### src/rtl/bram_port_arbiter.sv
// bram_port_arbiter
// Shares one BRAM port among NUM_REQ requesters using round-robin arbitration.
// One command is accepted per cycle. The BRAM-side command is registered.
// Read data comes back with a fixed latency: a read accepted at edge E0 raises
// its rd_valid_o bit for the single cycle after edge E0+2.
//
// Ports
//   clk, rst        clock, synchronous active-high reset
//   req_valid_i     per-requester command valid
//   req_ready_o     one-hot grant (combinational), zero while rst is high
//   req_wen_i       per-requester write(1)/read(0)
//   req_be_i        per-requester byte enables, slice k = requester k
//   req_addr_i      per-requester address, slice k = requester k
//   req_wdata_i     per-requester write data, slice k = requester k
//   rd_valid_o      one-hot read-return strobe
//   rd_data_o       shared read data (BRAM data passed through)
//   ram_*_o         registered BRAM command
//   ram_rdata_i     BRAM read data, valid one clock after a sampled read enable
//   busy_o          at least one read is still in flight
module bram_port_arbiter #(
  parameter int NUM_REQ    = 4,
  parameter int ADDR_WIDTH = 10,
  parameter int DATA_WIDTH = 18,
  parameter int BE_WIDTH   = 2
) (
  input  logic                           clk,
  input  logic                           rst,
  input  logic [NUM_REQ-1:0]             req_valid_i,
  output logic [NUM_REQ-1:0]             req_ready_o,
  input  logic [NUM_REQ-1:0]             req_wen_i,
  input  logic [NUM_REQ*BE_WIDTH-1:0]    req_be_i,
  input  logic [NUM_REQ*ADDR_WIDTH-1:0]  req_addr_i,
  input  logic [NUM_REQ*DATA_WIDTH-1:0]  req_wdata_i,
  output logic [NUM_REQ-1:0]             rd_valid_o,
  output logic [DATA_WIDTH-1:0]          rd_data_o,
  output logic                           ram_wen_o,
  output logic                           ram_ren_o,
  output logic [BE_WIDTH-1:0]            ram_be_o,
  output logic [ADDR_WIDTH-1:0]          ram_addr_o,
  output logic [DATA_WIDTH-1:0]          ram_wdata_o,
  input  logic [DATA_WIDTH-1:0]          ram_rdata_i,
  output logic                           busy_o
);

  localparam int IDX_W = $clog2(NUM_REQ);

  logic [IDX_W-1:0]      ptr;
  logic [IDX_W-1:0]      ptr_next;
  logic [IDX_W-1:0]      grant_idx;
  logic                  grant_any;
  logic [NUM_REQ-1:0]    ready;
  logic [IDX_W-1:0]      ram_idx;
  logic [IDX_W-1:0]      tag_idx;
  logic                  tag_valid;
  logic [NUM_REQ-1:0]    tag_dec;
  logic                  sel_wen;
  logic [BE_WIDTH-1:0]   sel_be;
  logic [ADDR_WIDTH-1:0] sel_addr;
  logic [DATA_WIDTH-1:0] sel_wdata;
  int                    cand;

  // Round-robin search: first valid requester at or above ptr, with wrap-around.
  always_comb begin
    grant_any = 1'b0;
    grant_idx = '0;
    cand      = 0;
    for (int i = 0; i < NUM_REQ; i++) begin
      cand = int'(ptr) + i;
      if (cand >= NUM_REQ) begin
        cand = cand - NUM_REQ;
      end else begin
        cand = cand;
      end
      if (!grant_any && req_valid_i[IDX_W'(cand)]) begin
        grant_any = 1'b1;
        grant_idx = IDX_W'(cand);
      end else begin
        grant_any = grant_any;
      end
    end
    // Nothing may be accepted while reset is held.
    if (rst) begin
      grant_any = 1'b0;
    end else begin
      grant_any = grant_any;
    end
  end

  // One-hot ready from the granted index.
  always_comb begin
    ready = '0;
    if (grant_any) begin
      ready[grant_idx] = 1'b1;
    end else begin
      ready = '0;
    end
  end

  // Pointer moves to the requester just after the winner.
  always_comb begin
    if (grant_idx == IDX_W'(NUM_REQ - 1)) begin
      ptr_next = '0;
    end else begin
      ptr_next = grant_idx + 1'b1;
    end
  end

  // One-hot decode of the read tag, gated by the captured read enable.
  always_comb begin
    tag_dec = '0;
    if (tag_valid) begin
      tag_dec[tag_idx] = 1'b1;
    end else begin
      tag_dec = '0;
    end
  end

  assign sel_wen     = req_wen_i[grant_idx];
  assign sel_be      = req_be_i[int'(grant_idx)*BE_WIDTH +: BE_WIDTH];
  assign sel_addr    = req_addr_i[int'(grant_idx)*ADDR_WIDTH +: ADDR_WIDTH];
  assign sel_wdata   = req_wdata_i[int'(grant_idx)*DATA_WIDTH +: DATA_WIDTH];
  assign req_ready_o = ready;
  assign rd_data_o   = ram_rdata_i;

  // Command register, read-tag pipeline, return strobe and busy flag.
  // Stages for a read accepted at E0: ram_ren_o after E0, tag after E0+1,
  // rd_valid_o after E0+2 (lining up with BRAM data).
  always_ff @(posedge clk) begin
    if (rst) begin
      ptr         <= '0;
      ram_wen_o   <= 1'b0;
      ram_ren_o   <= 1'b0;
      ram_be_o    <= '0;
      ram_addr_o  <= '0;
      ram_wdata_o <= '0;
      ram_idx     <= '0;
      tag_idx     <= '0;
      tag_valid   <= 1'b0;
      rd_valid_o  <= '0;
      busy_o      <= 1'b0;
    end else begin
      if (grant_any) begin
        ptr         <= ptr_next;
        ram_wen_o   <= sel_wen;
        ram_ren_o   <= ~sel_wen;
        ram_be_o    <= sel_be;
        ram_addr_o  <= sel_addr;
        ram_wdata_o <= sel_wdata;
        ram_idx     <= grant_idx;
      end else begin
        ram_wen_o   <= 1'b0;
        ram_ren_o   <= 1'b0;
      end
      tag_idx    <= ram_idx;
      tag_valid  <= ram_ren_o;
      rd_valid_o <= tag_dec;
      // Any read in one of the three pipeline positions keeps busy high.
      busy_o     <= (grant_any & ~sel_wen) | ram_ren_o | tag_valid;
    end
  end

endmodule

### config.mk
export PLATFORM = asap7
export DESIGN_NAME = bram_port_arbiter
export DESIGN_NICKNAME = d
export VERILOG_FILES = /design/src/rtl/bram_port_arbiter.sv
export SDC_FILE = /design/constraint.sdc
export NUM_CORES = 1
export LEC_CHECK = 0
export ABC_AREA = 0
export BUFFER_PORTS_ARGS = -buffer_cell BUFx2_ASAP7_75t_R
export CAP_MARGIN = 15
export CORE_MARGIN = 1
export CORE_UTILIZATION = 49
export CORNER = TC
export CTS_CLUSTER_SIZE = 16
export DETAILED_ROUTE_END_ITERATION = 6
export HOLD_SLACK_MARGIN = 10.0
export PLACE_DENSITY = 0.88
export SLEW_MARGIN = 20
export SYNTH_ARGS = -nofsm -noshare
export SYNTH_HDL_FRONTEND = slang
export SYNTH_SLANG_ARGS = --single-unit
### constraint.sdc
# times in ps, capacitances in fF
create_clock -name clk -period 740 [get_ports clk]
set_input_delay 222 -clock clk [delete_from_list [all_inputs] [get_ports clk]]
set_output_delay 222 -clock clk [all_outputs]
set_load 5 [all_outputs]
==> After elaboration in Yosys (flattened, before gate mapping) <==
Cells that the tools add are included.
{ "op_classes": {"n_addsub": 8, "mul": 2, "div": 0, "order_cmp": 12, "n_eq_ne": 1, "shifts": 3, "mux": 33, "bitwise": 6, "reduce_logical": 10} }
{ "ops": {"columns": ["operator", "n"], "rows": [
  ["72-bit by 8-bit variable part select with 18-bit output", 1],
  ["40-bit by 7-bit variable part select with 10-bit output", 1],
  ["2-bit 2-to-1 mux", 9],
  ["2-bit by 4-bit < comparator with 1-bit output (second input constant)", 4],
  ["1-bit 2-to-1 mux", 16],
  ["1-bit binary-select mux with 2-bit select", 5],
  ["3-bit >= comparator (second input constant)", 3],
  ["8-bit by 4-bit variable part select with 2-bit output", 1],
  ["2-bit by 1-bit subtractor with 2-bit output (second input constant)", 4],
  ["2-bit by 2-bit adder with 3-bit output (second input constant)", 2],
  ["2-bit by 3-bit < comparator with 1-bit output (second input constant)", 2],
  ["2-bit by 4-bit multiplier with 6-bit output (second input constant)", 1],
  ["1-bit logical AND", 5],
  ["2-bit by 3-bit multiplier with 5-bit output (second input constant)", 1],
  ["1-bit demux with 2-bit select", 2],
  ["2-bit by 1-bit >= comparator with 1-bit output (second input constant)", 2],
  ["4-bit 2-to-1 mux", 1],
  ["2-bit OR reduction", 2],
  ["2-bit by 1-bit adder with 3-bit output (second input constant)", 1],
  ["2-bit by 3-bit >= comparator with 1-bit output (second input constant)", 1],
  ["1-bit logical NOT", 3],
  ["1-bit NOT", 3],
  ["2-bit by 1-bit adder with 2-bit output (second input constant)", 1],
  ["2-bit equality test (second input constant)", 1],
  ["2 further kinds", 3]
]} }
{ "totals": {"reg_bits": 44, "latchBits": 0, "ramBits": 0, "mem_bits_ro": 0, "output_inout_bits": 59, "word_cells": 86, "memories": 0} }

==> Longest topological paths before layout <==
Gate-level depths: netlist of run 1.
{ "logic_depth": {"word_depth": 21, "ltp_mapped": 9} }

==> Least setup slack after synthesis of run 1 <==
OpenSTA, ideal clock, no wires.
{ "synth_path": {"path_kind": "input to output", "from": "in req_valid_i[0]", "to": "out req_ready_o[0]", "arrival_time_ps": 399.2, "slack_ps": 118.8, "path_stages": 7, "path_cell_list": "NAND2x1 > OA211x2 > OAI21x1 > BUFx6f > BUFx4f > BUFx6f > AND3x1"} }
{ "synth_between": {"elab_chain_len": 18, "elab_cells_between_ends": 33} }
{ "synth_lines": {"columns": ["element", "line_no", "source"], "rows": [
  ["from (decl)", "28", "input logic [NUM_REQ-1:0] req_valid_i,"],
  ["1-bit binary-select mux with 2-bit select", "74", "if (!grant_any && req_valid_i[IDX_W'(cand)]) begin"],
  ["1-bit 2-to-1 mux (implied by the code) (2 in a row)", "74", null],
  ["1-bit 2-to-1 mux", "74", null],
  ["1-bit logical NOT", "74", null],
  ["1-bit logical AND", "74", null],
  ["1-bit 2-to-1 mux", "74", null],
  ["1-bit logical NOT", "74", null],
  ["1-bit logical AND", "74", null],
  ["1-bit 2-to-1 mux", "74", null],
  ["1-bit logical NOT", "74", null],
  ["1-bit logical AND", "74", null],
  ["2-bit 2-to-1 mux", "74", null],
  ["2-bit by 3-bit < comparator with 1-bit output (implied by the code) / 2-bit by 1-bit >= comparator with 1-bit output (equally long branches)", "93", "ready[grant_idx] = 1'b1;"],
  ["1-bit logical AND (implied by the code)", "93", null],
  ["1-bit 2-to-1 mux (implied by the code)", "93", null],
  ["1-bit demux with 2-bit select", "93", null],
  ["4-bit 2-to-1 mux (*)", "92", "if (grant_any) begin"],
  ["to (decl)", "29", "output logic [NUM_REQ-1:0] req_ready_o,"]
]} }
Every way passes the cells marked *; elsewhere a longest branch is shown, timed or not. The select of a mux whose other input is x is not followed.

==> Worst setup path after layout of run 1 <==
{ "layout_path": {"from": "in req_valid_i[1]", "to": "out req_ready_o[2]"} }
Same word-level chain as after synthesis.

==> results of run 1 <==
## final timing paths
path	start	end	slack, ps	cells after the start
hold reg to reg	ram_idx[1]	tag_idx[1]	45	1
setup / recovery	req_valid_i[1]	req_ready_o[2]	119	6
hold / removal	ram_idx[1]	tag_idx[1]	45	1
setup reg to reg	ptr[0]	ram_wdata_o[12]	357	7
## flip-flops by register name (all words and copies together), names as in the netlist
signal,cells
ram_wdata_o,18
ram_addr_o,10
rd_valid_o,4
ptr,2
ram_be_o,2
ram_idx,2
tag_idx,2
busy_o,1
ram_ren_o,1
ram_wen_o,1
tag_valid,1
## power breakdown
| group | switching (W) | internal, W |
|---|---|---|
| combinational | 0.0000790 | 0.0000629 |
| clock | 0.0000258 | 0.00000934 |
| sequential | 0.00000554 | 0.0000905 |
## routing by layer
layer	vias to the layer above	wire (um)	track usage, %
M2	1840	326	19.53
M7	-	0	0
M1	1502	-	-
M4	95	217	6.682
M5	12	74	3.498
M3	306	465	19.39
M6	0	1	0.3579
## placed cells by master (no fill, tap or decap), types with 2 or more instances in the layout
cell	count
AO222x2_ASAP7_75t_R	11
BUFx2_ASAP7_75t_R	175
AND2x4_ASAP7_75t_R	4
AO21x1_ASAP7_75t_R	42
AO221x1_ASAP7_75t_R	19
BUFx3_ASAP7_75t_R	4
NOR2x1_ASAP7_75t_R	5
DFFHQNx1_ASAP7_75t_R	44
OA21x2_ASAP7_75t_R	7
AOI21x1_ASAP7_75t_R	28
INVx5_ASAP7_75t_R	2
INVx1_ASAP7_75t_R	47
AND2x2_ASAP7_75t_R	39
OA211x2_ASAP7_75t_R	4
AND3x1_ASAP7_75t_R	11
AO32x1_ASAP7_75t_R	4
OAI21x1_ASAP7_75t_R	2
NAND2x1_ASAP7_75t_R	45
## critical path, cell delays in order
cell and delay [ps]:
BUFx2_ASAP7_75t_R 18, OR2x2_ASAP7_75t_R 28, OR3x2_ASAP7_75t_R 47, AND2x4_ASAP7_75t_R 33, AND3x1_ASAP7_75t_R 22, BUFx2_ASAP7_75t_R 27
## area by class of cell
| class | count | area share [%] |
|---|---|---|
| inverter | 47 | 3.786 |
| clock buffer | 5 | 0.6713 |
| multi-input combinational | 230 | 44.28 |
| clock inverter | 3 | 0.5102 |
| timing repair buffer | 174 | 23.47 |
| tap | 68 | 3.652 |
| sequential | 44 | 23.63 |
## stage by stage
step	power, W	utilization [%]
floorplan	0.0002188	-
global placement	0.0002393	62.93
detailed placement	0.0002413	62.93
CTS	0.0002739	63.68
global route	0.0002822	63.68
finish	0.0002731	63.68
## cells in the mapped netlist
library cell / count
INVx1_ASAP7_75t_R: 47
NAND2x1_ASAP7_75t_R: 45
DFFHQNx1_ASAP7_75t_R: 44
AO21x1_ASAP7_75t_R: 42
AND2x2_ASAP7_75t_R: 39
AOI21x1_ASAP7_75t_R: 28
BUFx2_ASAP7_75t_R: 26
AO221x1_ASAP7_75t_R: 19
AND3x1_ASAP7_75t_R: 11
AO222x2_ASAP7_75t_R: 11
BUFx3_ASAP7_75t_R: 11
OA21x2_ASAP7_75t_R: 7
NOR2x1_ASAP7_75t_R: 5
AND2x4_ASAP7_75t_R: 4
AO32x1_ASAP7_75t_R: 4
BUFx6f_ASAP7_75t_R: 4
OA211x2_ASAP7_75t_R: 4
BUFx4f_ASAP7_75t_R: 3
OAI21x1_ASAP7_75t_R: 2
AND4x1_ASAP7_75t_R: 1
AOI221x1_ASAP7_75t_R: 1
NAND2x2_ASAP7_75t_R: 1
OA33x2_ASAP7_75t_R: 1
OAI22x1_ASAP7_75t_R: 1
OR2x2_ASAP7_75t_R: 1
OR3x2_ASAP7_75t_R: 1
OR4x1_ASAP7_75t_R: 1
XNOR2x2_ASAP7_75t_R: 1
## cell families (layout without fill, tap and decap cells)
family / Yosys count / in the layout
xor+xnor: 1 / 1
flops: 44 / 44
buf+inv: 91 / 229
compound gates: 120 / 120
simple gates: 109 / 109
==> results.md, run 1 <==
- Biggest area contributors in the synthesized netlist: DFFHQNx1_ASAP7_75t_R (30%), NAND2x1_ASAP7_75t_R (9.2%), AO21x1_ASAP7_75t_R (8.6%)
- Hold-fix buffers at CTS: 0
- Starting density of the core: 50.10%
- Final Hold Slack: 44.92 ps
- Reported leakage power: 43.32 nW
- # rows: 34
- Sequential standard cell area: 12.83 um^2
- Fraction of synthesized cell area in xor and xnor cells: 0.3754%
- Combinational family with the most area after synthesis: compound AO/OA/AOI/OAI gates
- Iteration count of the initial detailed-routing pass: 4
- Largest fanout on the critical path: 14
- Number of nets produced by synthesis: 513
- Post-detail-place hpwl: 857.7 um
- Portion of the clock cycle consumed by the worst path in the final layout: 83.95%
- Sequential fraction of the synthesis area: 30.03%
- Number of setup buffers added after CTS: 0
- Critical setup path kind: input port to output port
- Area share of and/or/nand/nor cells after synthesis: 23.11%
- Remaining design rule violation count: 0
- CTS H-tree depth: 2
- Crit start category: input port
- Syn Std Cell Area: 42.72 um^2
- Clock tree skew after final layout: 6.280 ps
- Cell taking the most area after synthesis: DFFHQNx1_ASAP7_75t_R
- Final design instance area without fill: 54.30 um^2
- Fraction of the mapped netlist area in compound gates: 32.80%
- Cts repair resizes: 0
- Routability-driven placement congestion ratio: 0.5379
- RSZ-0062 raised after global routing: no
- Post-synthesis to final-layout area growth: 27.10%
- Root Buffer: BUFx2_ASAP7_75t_R
- Number of endpoints failing setup at the final stage: 0
- Warnings from Yosys: 1
- Pins Over Slew Limit: 0
- Wire per inst: 1.902 um
- Port Buffers: 170
- Share of post-route cells with drive strength above 1: 50.10%
- Type of element capturing the critical path: output port
- Slew at the pin closest to its max-slew limit: 209.8 ps
- Antenna diode count: 0
- Status: completed
- Wire length of the first global-routing pass: 1666 um
- Count of distinct cell types in the synthesized netlist: 28
- Number of register bits inferred by synthesis: 44
- Die extent in y: 11.34 um
- Number of clock sinks: 44
- Number of standard cells in the layout, taps in and fillers out: 571
- Path category of the worst min-delay check: flop to flop
- Later-pin clock latency in the skew report: 58 ps
- Initial detailed-routing violation count: 101
- Final critical delay including setup and external delays: 621.2 ps
- Syn avg cell area: 0.1170 um^2
- Number of placed I/O pins: 207
- Routed vias/inst: 6.576
- Die outline area: 128.5 um^2
- Worst slack, placed: 120.2 ps
- Routed via count: 3755
- Share of the synthesized area in the top cell type: 30.03%
- Syn Inst Count: 365
- Area after DPL: 53.65 um^2
- CTS tree: done
- Worst supply voltage drop on vdd: 0.001437 V
- Total overflow reported by the global router: 0
- Overall routed net length: 1086 um
- Post-route worst setup slack: 118.8 ps
- Clock Path Buffers: 2
- CORE AREA: 85.26 um^2
- Instance count after placement with tap cells included: 563
- Total power per unit cell area: 5029 nW/um^2
- Reported max-cap violation count: 0
- Setup TNS: 0 ps
- Width of the die: 11.34 um
- Multi-input gate area in the final layout: 24.04 um^2
- Required time worst endpoint: 518 ps
- Maximum operating frequency: 1610 MHz
- Clock transition at the registers of the reported paths: 46 ps
- Number of filler instances in the final layout: 472
- Final Net Count: 650
- Pin count of the biggest net entering global routing: 61
- Endpoint arrival time on the critical path: 399 ps
- Worst slew margin: 34.44%
- Total global routing track utilization: 10.03%
- Count of final hold-check violations: 0
- Adder-cell share of the synthesized area: 0%
- Number of clock buffers inserted by TritonCTS: 5
- Number of global-route vias before repair: 3733
- Antenna-violating nets left: 0
(Power assumes the default switching activity.)
==> run 2: changes to the inputs <==
--- a/config.mk
+++ b/config.mk
@@ -5,16 +5,16 @@
 export SDC_FILE = /design/constraint.sdc
 export NUM_CORES = 1
 export LEC_CHECK = 0
-export ABC_AREA = 0
+export ABC_AREA = 1
 export BUFFER_PORTS_ARGS = -buffer_cell BUFx2_ASAP7_75t_R
 export CAP_MARGIN = 15
 export CORE_MARGIN = 1
-export CORE_UTILIZATION = 49
+export CORE_UTILIZATION = 44
 export CORNER = TC
 export CTS_CLUSTER_SIZE = 16
 export DETAILED_ROUTE_END_ITERATION = 6
 export HOLD_SLACK_MARGIN = 10.0
-export PLACE_DENSITY = 0.88
+export PLACE_DENSITY = 0.79
 export SLEW_MARGIN = 20
 export SYNTH_ARGS = -nofsm -noshare
 export SYNTH_HDL_FRONTEND = slang
==> constraint.sdc (replaced) <==
# times in ps, capacitances in fF
create_clock -name clk -period 539 [get_ports clk]
set_input_delay 161.7 -clock clk [delete_from_list [all_inputs] [get_ports clk]]
set_output_delay 161.7 -clock clk [all_outputs]
set_load 5 [all_outputs]
==> results.md, run 2 <==
- Total global routing track utilization: 9.741% (-0.29 points)
- Syn Std Cell Area: 56.44 um^2 (+32%)
- Reported leakage power: 63.41 nW (+46%)
- Warnings from Yosys: 1 (unchanged)
- Endpoint arrival time on the critical path: 378 ps (-22 ps)
- Die outline area: 177.6 um^2 (+38%)
- Clock transition at the registers of the reported paths: 28 ps (-18 ps)
- Reported max-cap violation count: 0 (unchanged)
- Syn avg cell area: 0.1067 um^2 (-8.8%)
- Iteration count of the initial detailed-routing pass: 3 (-1)
- Count of final hold-check violations: 0 (unchanged)
- Net Sw Power: 0.0003976 W (+260%)
- Die extent in y: 13.33 um (+18%)
- Port Buffers: 170 (unchanged)
- Cell repeated most along the worst path: NAND2x2_ASAP7_75t_R
- Path category of the worst min-delay check: flop to flop
- Routed via count: 4949 (+32%)
- Pin count of the biggest net entering global routing: 45 (-26%)
- Largest stage delay on the critical path: 37 ps (-10 ps)
- Number of register bits inferred by synthesis: 44 (unchanged)
- Overall routed net length: 1430 um (+32%)
- Hold-fix buffers at CTS: 0 (unchanged)
- Post-detail-place hpwl: 1161 um (+35%)
- Crit path buf inv count: 4 (+2)
- Category of cells accounting for the largest share of critical-path delay: simple AND/OR/NAND/NOR gates
- Type of element capturing the critical path: output port
- Routed vias/inst: 6.179 (-6.0%)
- Later-pin clock latency in the skew report: 58 ps (about the same)
- Slew at the pin closest to its max-slew limit: 172.1 ps (-37.68 ps)
- Clock Path Buffers: 2 (unchanged)
- Slowest stage cell on the critical path: OAI21x1_ASAP7_75t_R
- Number of endpoints failing setup at the final stage: 1 (+1)
- Cell taking the most area after synthesis: DFFHQNx1_ASAP7_75t_R
- Starting density of the core: 45.17% (-4.9 points)
- Max FFs per register: 18 (unchanged)
- Wire length of the first global-routing pass: 2277 um (+37%)
- Violated checks: negative setup slack
- Fraction of synthesis flops using an asynchronous set or reset pin: 0% (unchanged)
- Proportion of power drawn by flip-flops and latches: 21.7% (-14 points)
- CTS tree: done
- Chain of cells forming the critical path: BUFx4f > INVx3 > NAND2x1 > NAND2x2 > NAND2x2 > NAND2x1 > NOR2x1 > OAI21x1 > NOR2x2 > NAND2x2 > INVx3 > BUFx6f
- Leading registers by flop count: ram_wdata_o (18), ram_addr_o (10), rd_valid_o (4)
- Number of clock sinks: 44 (unchanged)
- CORE AREA: 124.9 um^2 (+47%)
- Most used DFF post-synth: DFFHQNx1_ASAP7_75t_R
- Antenna diode count: 0 (unchanged)
- Pins Over Slew Limit: 0 (unchanged)
- Final design instance area without fill: 75.51 um^2 (+39%)
- Count of distinct cell types in the synthesized netlist: 25 (-11%)
- Wire per inst: 1.785 um (-6.1%)
- Largest fanout on the critical path: 5 (-9)
- Post-route worst setup slack: -0.2150 ps (-119.0 ps)
- Number of placed I/O pins: 207 (unchanged)
- Comb power frac: 69.4% (+17 points)
- Syn Inst Count: 529 (+45%)
- Number of standard cells in the layout, taps in and fillers out: 801 (+40%)
- Root Buffer: BUFx4_ASAP7_75t_R
- Required time worst endpoint: 377 ps (-141 ps)
- Worst supply voltage drop on vdd: 0.005903 V (+310%)
- Internal portion of total power: 0.0004194 W (+160%)
- Most frequent cells in the layout: BUFx2_ASAP7_75t_R (163), NOR2x1_ASAP7_75t_R (91), AOI21x1_ASAP7_75t_R (83), INVx1_ASAP7_75t_R (63), BUFx3_ASAP7_75t_R (57)
- Fraction of power consumed by the clock network: 8.9% (-4.0 points)
- Post-synth top cells: NOR2x1_ASAP7_75t_R (100), AOI21x1_ASAP7_75t_R (83), INVx1_ASAP7_75t_R (70)
- Share of the synthesized area in the top cell type: 22.73% (-7.3 points)
- Register with the most flip-flops: ram_wdata_o
- Clock tree skew after final layout: 4.196 ps (-2.085 ps)
- # rows: 41 (+21%)
- Initial detailed-routing violation count: 59 (-42%)
- Share of post-route cells with drive strength above 1: 42.56% (-7.5 points)
- Number of nets produced by synthesis: 677 (+32%)
- RSZ-0062 raised after global routing: yes
- Area after DPL: 71.65 um^2 (+34%)
- Status: complete, but fails checks
- Sequential fraction of the synthesis area: 22.73% (-7.3 points)
- Critical setup path kind: input port to output port
- Dominant cell by count in the synthesized netlist: NOR2x1_ASAP7_75t_R
- Worst slew margin: 46.21% (+12 points)
- Post-synthesis to final-layout area growth: 33.79%
- Biggest area contributors in the synthesized netlist: DFFHQNx1_ASAP7_75t_R (23%), AOI21x1_ASAP7_75t_R (17%), NOR2x1_ASAP7_75t_R (15%)
- Total power per unit cell area: 10820 nW/um^2 (+120%)
- Crit start category: input port
- Number of global-route vias before repair: 5084 (+36%)
- Instance count after placement with tap cells included: 778 (+38%)
- Total overflow reported by the global router: 0 (unchanged)
- Routability-driven placement congestion ratio: 0.5628 (+4.6%)
- Switching power as a share of total power: 48.66% (+8.2 points)
- Antenna-violating nets left: 0 (unchanged)
- Portion of the clock cycle consumed by the worst path in the final layout: 100.0%
- Number of clock buffers inserted by TritonCTS: 5 (unchanged)
- Maximum operating frequency: 1855 MHz
- Most frequent standard cell in the layout excluding fill and tap cells: BUFx2_ASAP7_75t_R
- Final critical delay including setup and external delays: 539.2 ps
- Number of filler instances in the final layout: 669 (+42%)
- Pwr Total: 0.0008171 W (+200%)
- Final Net Count: 866 (+33%)
- CTS H-tree depth: 2 (unchanged)
- Remaining design rule violation count: 0 (unchanged)
- Width of the die: 13.33 um (+18%)
- Fraction of the core area covered by cells at the end of the flow: 60.44% (-3.2 points)
[run 2: changes by cell type after synthesis, moves of 15 or more]
cell                 before  now
AND2x2_ASAP7_75t_R       39   15
AO21x1_ASAP7_75t_R       42   22
AO221x1_ASAP7_75t_R      19    0
AOI21x1_ASAP7_75t_R      28   83
INVx1_ASAP7_75t_R        47   70
NOR2x1_ASAP7_75t_R        5  100
OAI21x1_ASAP7_75t_R       2   33
OR2x2_ASAP7_75t_R         1   20
OR3x1_ASAP7_75t_R         0   15
[run 2: cell families after synthesis]
logic type                share of synthesized area (%)
buffers and inverters                             12.89
AOI/OAI and AO/OA                                 27.87
DFF                                               22.73
xor gates and xnor gates                         0.2842
and+or+nand+nor                                   36.22
[run 2: final timing paths]
kind | startpoint | to | slack, ps | cells past startpoint
max | req_valid_i[1] | req_ready_o[1] | -0.2 | 12
min | ram_idx[1] | tag_idx[1] | 51 | 1
max reg2reg | ptr[0] | ram_wdata_o[11] | 112 | 14
min reg2reg | ram_idx[1] | tag_idx[1] | 51 | 1
[run 2: what timing repair did]
action / CTS / global route
pin swaps: 8 / 25
endpoints found under the setup margin: 4 / 4
resized for setup: 16 / 21
setup buffers: 3 / 12
[run 2: cell type report]
class	count	area, um^2	area share, %
Inverter	73	3.455	4.576
Tap cell	82	2.391	3.167
Sequential cell	44	12.85	17.01
Timing Repair Buffer	230	18.18	24.08
Clock buffer	6	0.9477	1.255
Clock inverter	2	0.1895	0.2510
Multi-Input combinational cell	364	37.50	49.66
[run 2: worst register-to-register path, delay by kind of cell, from the launching register on]
family                 cells  stage delay, ps
buffers and inverters      6             183
and+or+nand+nor            7             153
DFF                        1              64
AOI/OAI and AO/OA          1              12
[run 2: stage by stage]
stage / setup TNS (ps) / setup WS [ps] / hold WS, ps
global route: -28.27 / -10.00 / 51.25
CTS: 0 / 0.3673 / 51.23
global placement: -46.04 / -18.43 / 52.11
finish: -0.2150 / -0.2150 / 50.94
floorplan: -27.53 / -15.98 / 50.08
detailed placement: -58.54 / -21.30 / 51.73
[run 2: per-layer routing]
| layer | global-route usage (%) | routed length (um) | vias to the layer above |
|---|---|---|---|
| M5 | 4.801 | 118 | 8 |
| M2 | 19.77 | 468 | 2465 |
| M4 | 4.319 | 173 | 134 |
| M1 | - | - | 2029 |
| M6 | 0.1401 | 1 | 0 |
| M3 | 18.98 | 669 | 313 |
| M7 | 0 | 0 | - |
[run 2: power groups by stage]
stage                     sequential [W]  combinational, W  clock (W)
after floorplan                 0.000180          0.000446          0
after global placement          0.000183          0.000535          0
after detailed placement        0.000183          0.000543          0
after CTS                       0.000177          0.000551  0.0000737
after global routing            0.000179          0.000593  0.0000763
final                           0.000177          0.000567  0.0000730
==> run 3: changes to the inputs <==
--- a/config.mk
+++ b/config.mk
@@ -9,12 +9,12 @@
 export BUFFER_PORTS_ARGS = -buffer_cell BUFx2_ASAP7_75t_R
 export CAP_MARGIN = 15
 export CORE_MARGIN = 1
-export CORE_UTILIZATION = 44
+export CORE_UTILIZATION = 49
 export CORNER = TC
 export CTS_CLUSTER_SIZE = 16
 export DETAILED_ROUTE_END_ITERATION = 6
 export HOLD_SLACK_MARGIN = 10.0
-export PLACE_DENSITY = 0.79
+export PLACE_DENSITY = 0.83
 export SLEW_MARGIN = 20
 export SYNTH_ARGS = -nofsm -noshare
 export SYNTH_HDL_FRONTEND = slang
==> constraint.sdc (replaced) <==
# times in ps, capacitances in fF
create_clock -name clk -period 620 [get_ports clk]
set_input_delay 186 -clock clk [delete_from_list [all_inputs] [get_ports clk]]
set_output_delay 186 -clock clk [all_outputs]
set_load 5 [all_outputs]
==> results.md, run 3 (synthesis results as in run 2) <==
- Hold Path Cell Cnt: 1 (unchanged)
- Wl on M2: 473 um (+1.1%)
- M4 wire len: 170 um (-1.7%)
- Wire length of the first global-routing pass: 2195 um (-3.6%)
- Iteration count of the initial detailed-routing pass: 3 (unchanged)
- Portion of the clock cycle consumed by the worst path in the final layout: 98.57%
- Remaining design rule violation count: 0 (unchanged)
- Starting density of the core: 50.13% (+5.0 points)
- # rows: 39 (-4.9%)
- Number of endpoints failing setup at the final stage: 0 (-1)
- Slowest stage cell on the critical path: OAI21x1_ASAP7_75t_R
- Worst slew margin: 41.82% (-4.4 points)
- Later-pin clock latency in the skew report: 57 ps (about the same)
- Slew at the pin closest to its max-slew limit: 186.2 ps (+14.04 ps)
- Reported max-cap violation count: 0 (unchanged)
- Total global routing track utilization: 10.18% (+0.44 points)
- Critical setup path kind: input port to output port
- Final design instance area without fill: 70.33 um^2 (-6.9%)
- Antenna diode count: 0 (unchanged)
- Instance count after placement with tap cells included: 749 (-3.7%)
- Post-detail-place hpwl: 1097 um (-5.5%)
- Pins Over Slew Limit: 0 (unchanged)
- Status: completed
- Routed via count: 4814 (-2.7%)
- Number of clock sinks: 44 (unchanged)
- Port Buffers: 170 (unchanged)
- Pin count of the biggest net entering global routing: 45 (unchanged)
- Critical Path Stages: 12 (unchanged)
- Chain of cells forming the critical path: BUFx2 > INVx1 > NOR2x1 > NOR2x1 > NAND2x1 > NAND2x1 > NOR2x1 > OAI21x1 > NOR2x2 > NAND2x2 > INVx2 > BUFx2
- CTS H-tree depth: 2 (unchanged)
- Routed vias/inst: 6.326 (+2.4%)
- Count of final hold-check violations: 0 (unchanged)
- Max FFs per register: 18 (unchanged)
- Area after DPL: 68.96 um^2 (-3.7%)
- Reported leakage power: 55.89 nW (-12%)
- Share of post-route cells with drive strength above 1: 36.60% (-6.0 points)
- Wire per inst: 1.786 um (about the same)
- Total power per unit cell area: 9392 nW/um^2 (-13%)
- Initial detailed-routing violation count: 51 (-14%)
- Post-synthesis to final-layout area growth: 24.62%
- Largest fanout on the critical path: 5 (unchanged)
- Die extent in y: 12.73 um (-4.5%)
- Largest stage delay on the critical path: 36 ps (about the same)
- Maximum operating frequency: 1636 MHz
- Die outline area: 162.1 um^2 (-8.7%)
- Crit start category: input port
- Width of the die: 12.73 um (-4.5%)
- Category of cells accounting for the largest share of critical-path delay: simple AND/OR/NAND/NOR gates
- Routed M3 length: 638 um (-4.6%)
- Most frequent standard cell in the layout excluding fill and tap cells: BUFx2_ASAP7_75t_R
- CTS tree: done
- Number of placed I/O pins: 207 (unchanged)
- Clock Path Buffers: 2 (unchanged)
- Root Buffer: BUFx4_ASAP7_75t_R
- Worst supply voltage drop on vdd: 0.004363 V (-26%)
- Most frequent cells in the layout: BUFx2_ASAP7_75t_R (170), NOR2x1_ASAP7_75t_R (99), AOI21x1_ASAP7_75t_R (83), INVx1_ASAP7_75t_R (68), DFFHQNx1_ASAP7_75t_R (43)
- Number of global-route vias before repair: 4826 (-5.1%)
- Endpoint arrival time on the critical path: 425 ps (+48 ps)
- CORE AREA: 112.6 um^2 (-9.9%)
- Register with the most flip-flops: ram_wdata_o
- Type of element capturing the critical path: output port
- Cell repeated most along the worst path: NOR2x1_ASAP7_75t_R
- Final critical delay including setup and external delays: 611.2 ps
- Crit path buf inv count: 4 (unchanged)
- Antenna-violating nets left: 0 (unchanged)
- Total overflow reported by the global router: 0 (unchanged)
- Clock transition at the registers of the reported paths: 25 ps (-3 ps)
- Flop2flop setup slack: 134 ps (+23 ps)
- Routability-driven placement congestion ratio: 0.5348 (-5.0%)
- Number of clock buffers inserted by TritonCTS: 5 (unchanged)
- Path category of the worst min-delay check: flop to flop
- Depth of the most critical reg-to-reg path: 12 (-2)
- Number of standard cells in the layout, taps in and fillers out: 761 (-5.0%)
- Final Net Count: 830 (-4.2%)
- Clock tree skew after final layout: 3.659 ps (-0.5362 ps)
- Overall routed net length: 1359 um (-5.0%)
- Required time worst endpoint: 434 ps (+57 ps)
- Leading registers by flop count: ram_wdata_o (18), ram_addr_o (10), rd_valid_o (4)
[run 3: cell count changes in the layout (fill, tap and decap cells not counted), sizes merged]
cell  before  now
BUF      236  201
INV       75   74
[run 3: area by class of cell]
class                   instances  area (um^2)
repair buffers                194        14.57
clock buffers                   7       0.7873
flip-flops and latches         44        12.85
clock inverters                 1      0.07290
fillers                       591        42.25
multi-input cells             364        36.51
well taps                      78        2.274
inverters                      73        3.281
[run 3: metrics by stage]
step | TNS (ps) | hold WS [ps] | power, W | worst slack [ps] | utilization, %
after floorplan | 0 | 50.08 | 0.0005418 | 3.048 | -
after global placement | 0 | 52.03 | 0.0006026 | 8.281 | 61.25
after detailed placement | 0 | 51.74 | 0.0006087 | 2.913 | 61.25
after CTS | 0 | 49.50 | 0.0006576 | 2.604 | 62.02
after global routing | -5.875 | 48.90 | 0.0006861 | -3.183 | 62.47
final | 0 | 48.39 | 0.0006606 | 8.838 | 62.47
[run 3: what timing repair did]
action	4_1_cts	5_1_grt
hold buffers	0	0
gates resized for setup	0	5
endpoints found under the setup margin	0	4
setup buffers	0	4
[run 3: metal layers]
layer / part of all wire [%] / global-route usage (%) / vias up
M2: 35 / 21.74 / 2387
M7: 0 / 0 / -
M4: 13 / 4.395 / 129
M1: - / - / 1957
M5: 5.6 / 3.707 / 2
M3: 47 / 19.97 / 339
M6: 0 / 0.07672 / 0
[run 3: worst paths after layout]
kind | startpoint | endpoint
worst min-delay path | ram_idx[1] | tag_idx[1]
worst max-delay path | req_valid_i[2] | req_ready_o[1]
worst max register to register | ptr[0] | ram_wdata_o[15]
worst min register to register | ram_idx[1] | tag_idx[1]
[run 3: worst register-to-register path: cells and delay by family, from the launching register on]
family | cells | stage delay, ps
and+or+nand+nor | 7 | 241
buffers and inverters | 3 | 114
DFF | 1 | 95
AOI/OAI and AO/OA | 2 | 30
[run 3: report_power, final]
part	total, W	leakage, nW	internal, W	switching, W
clock network	0.0000523	1.05	0.0000237	0.0000287
logic	0.000453	44.8	0.000168	0.000285
registers	0.000156	9.99	0.000137	0.0000181
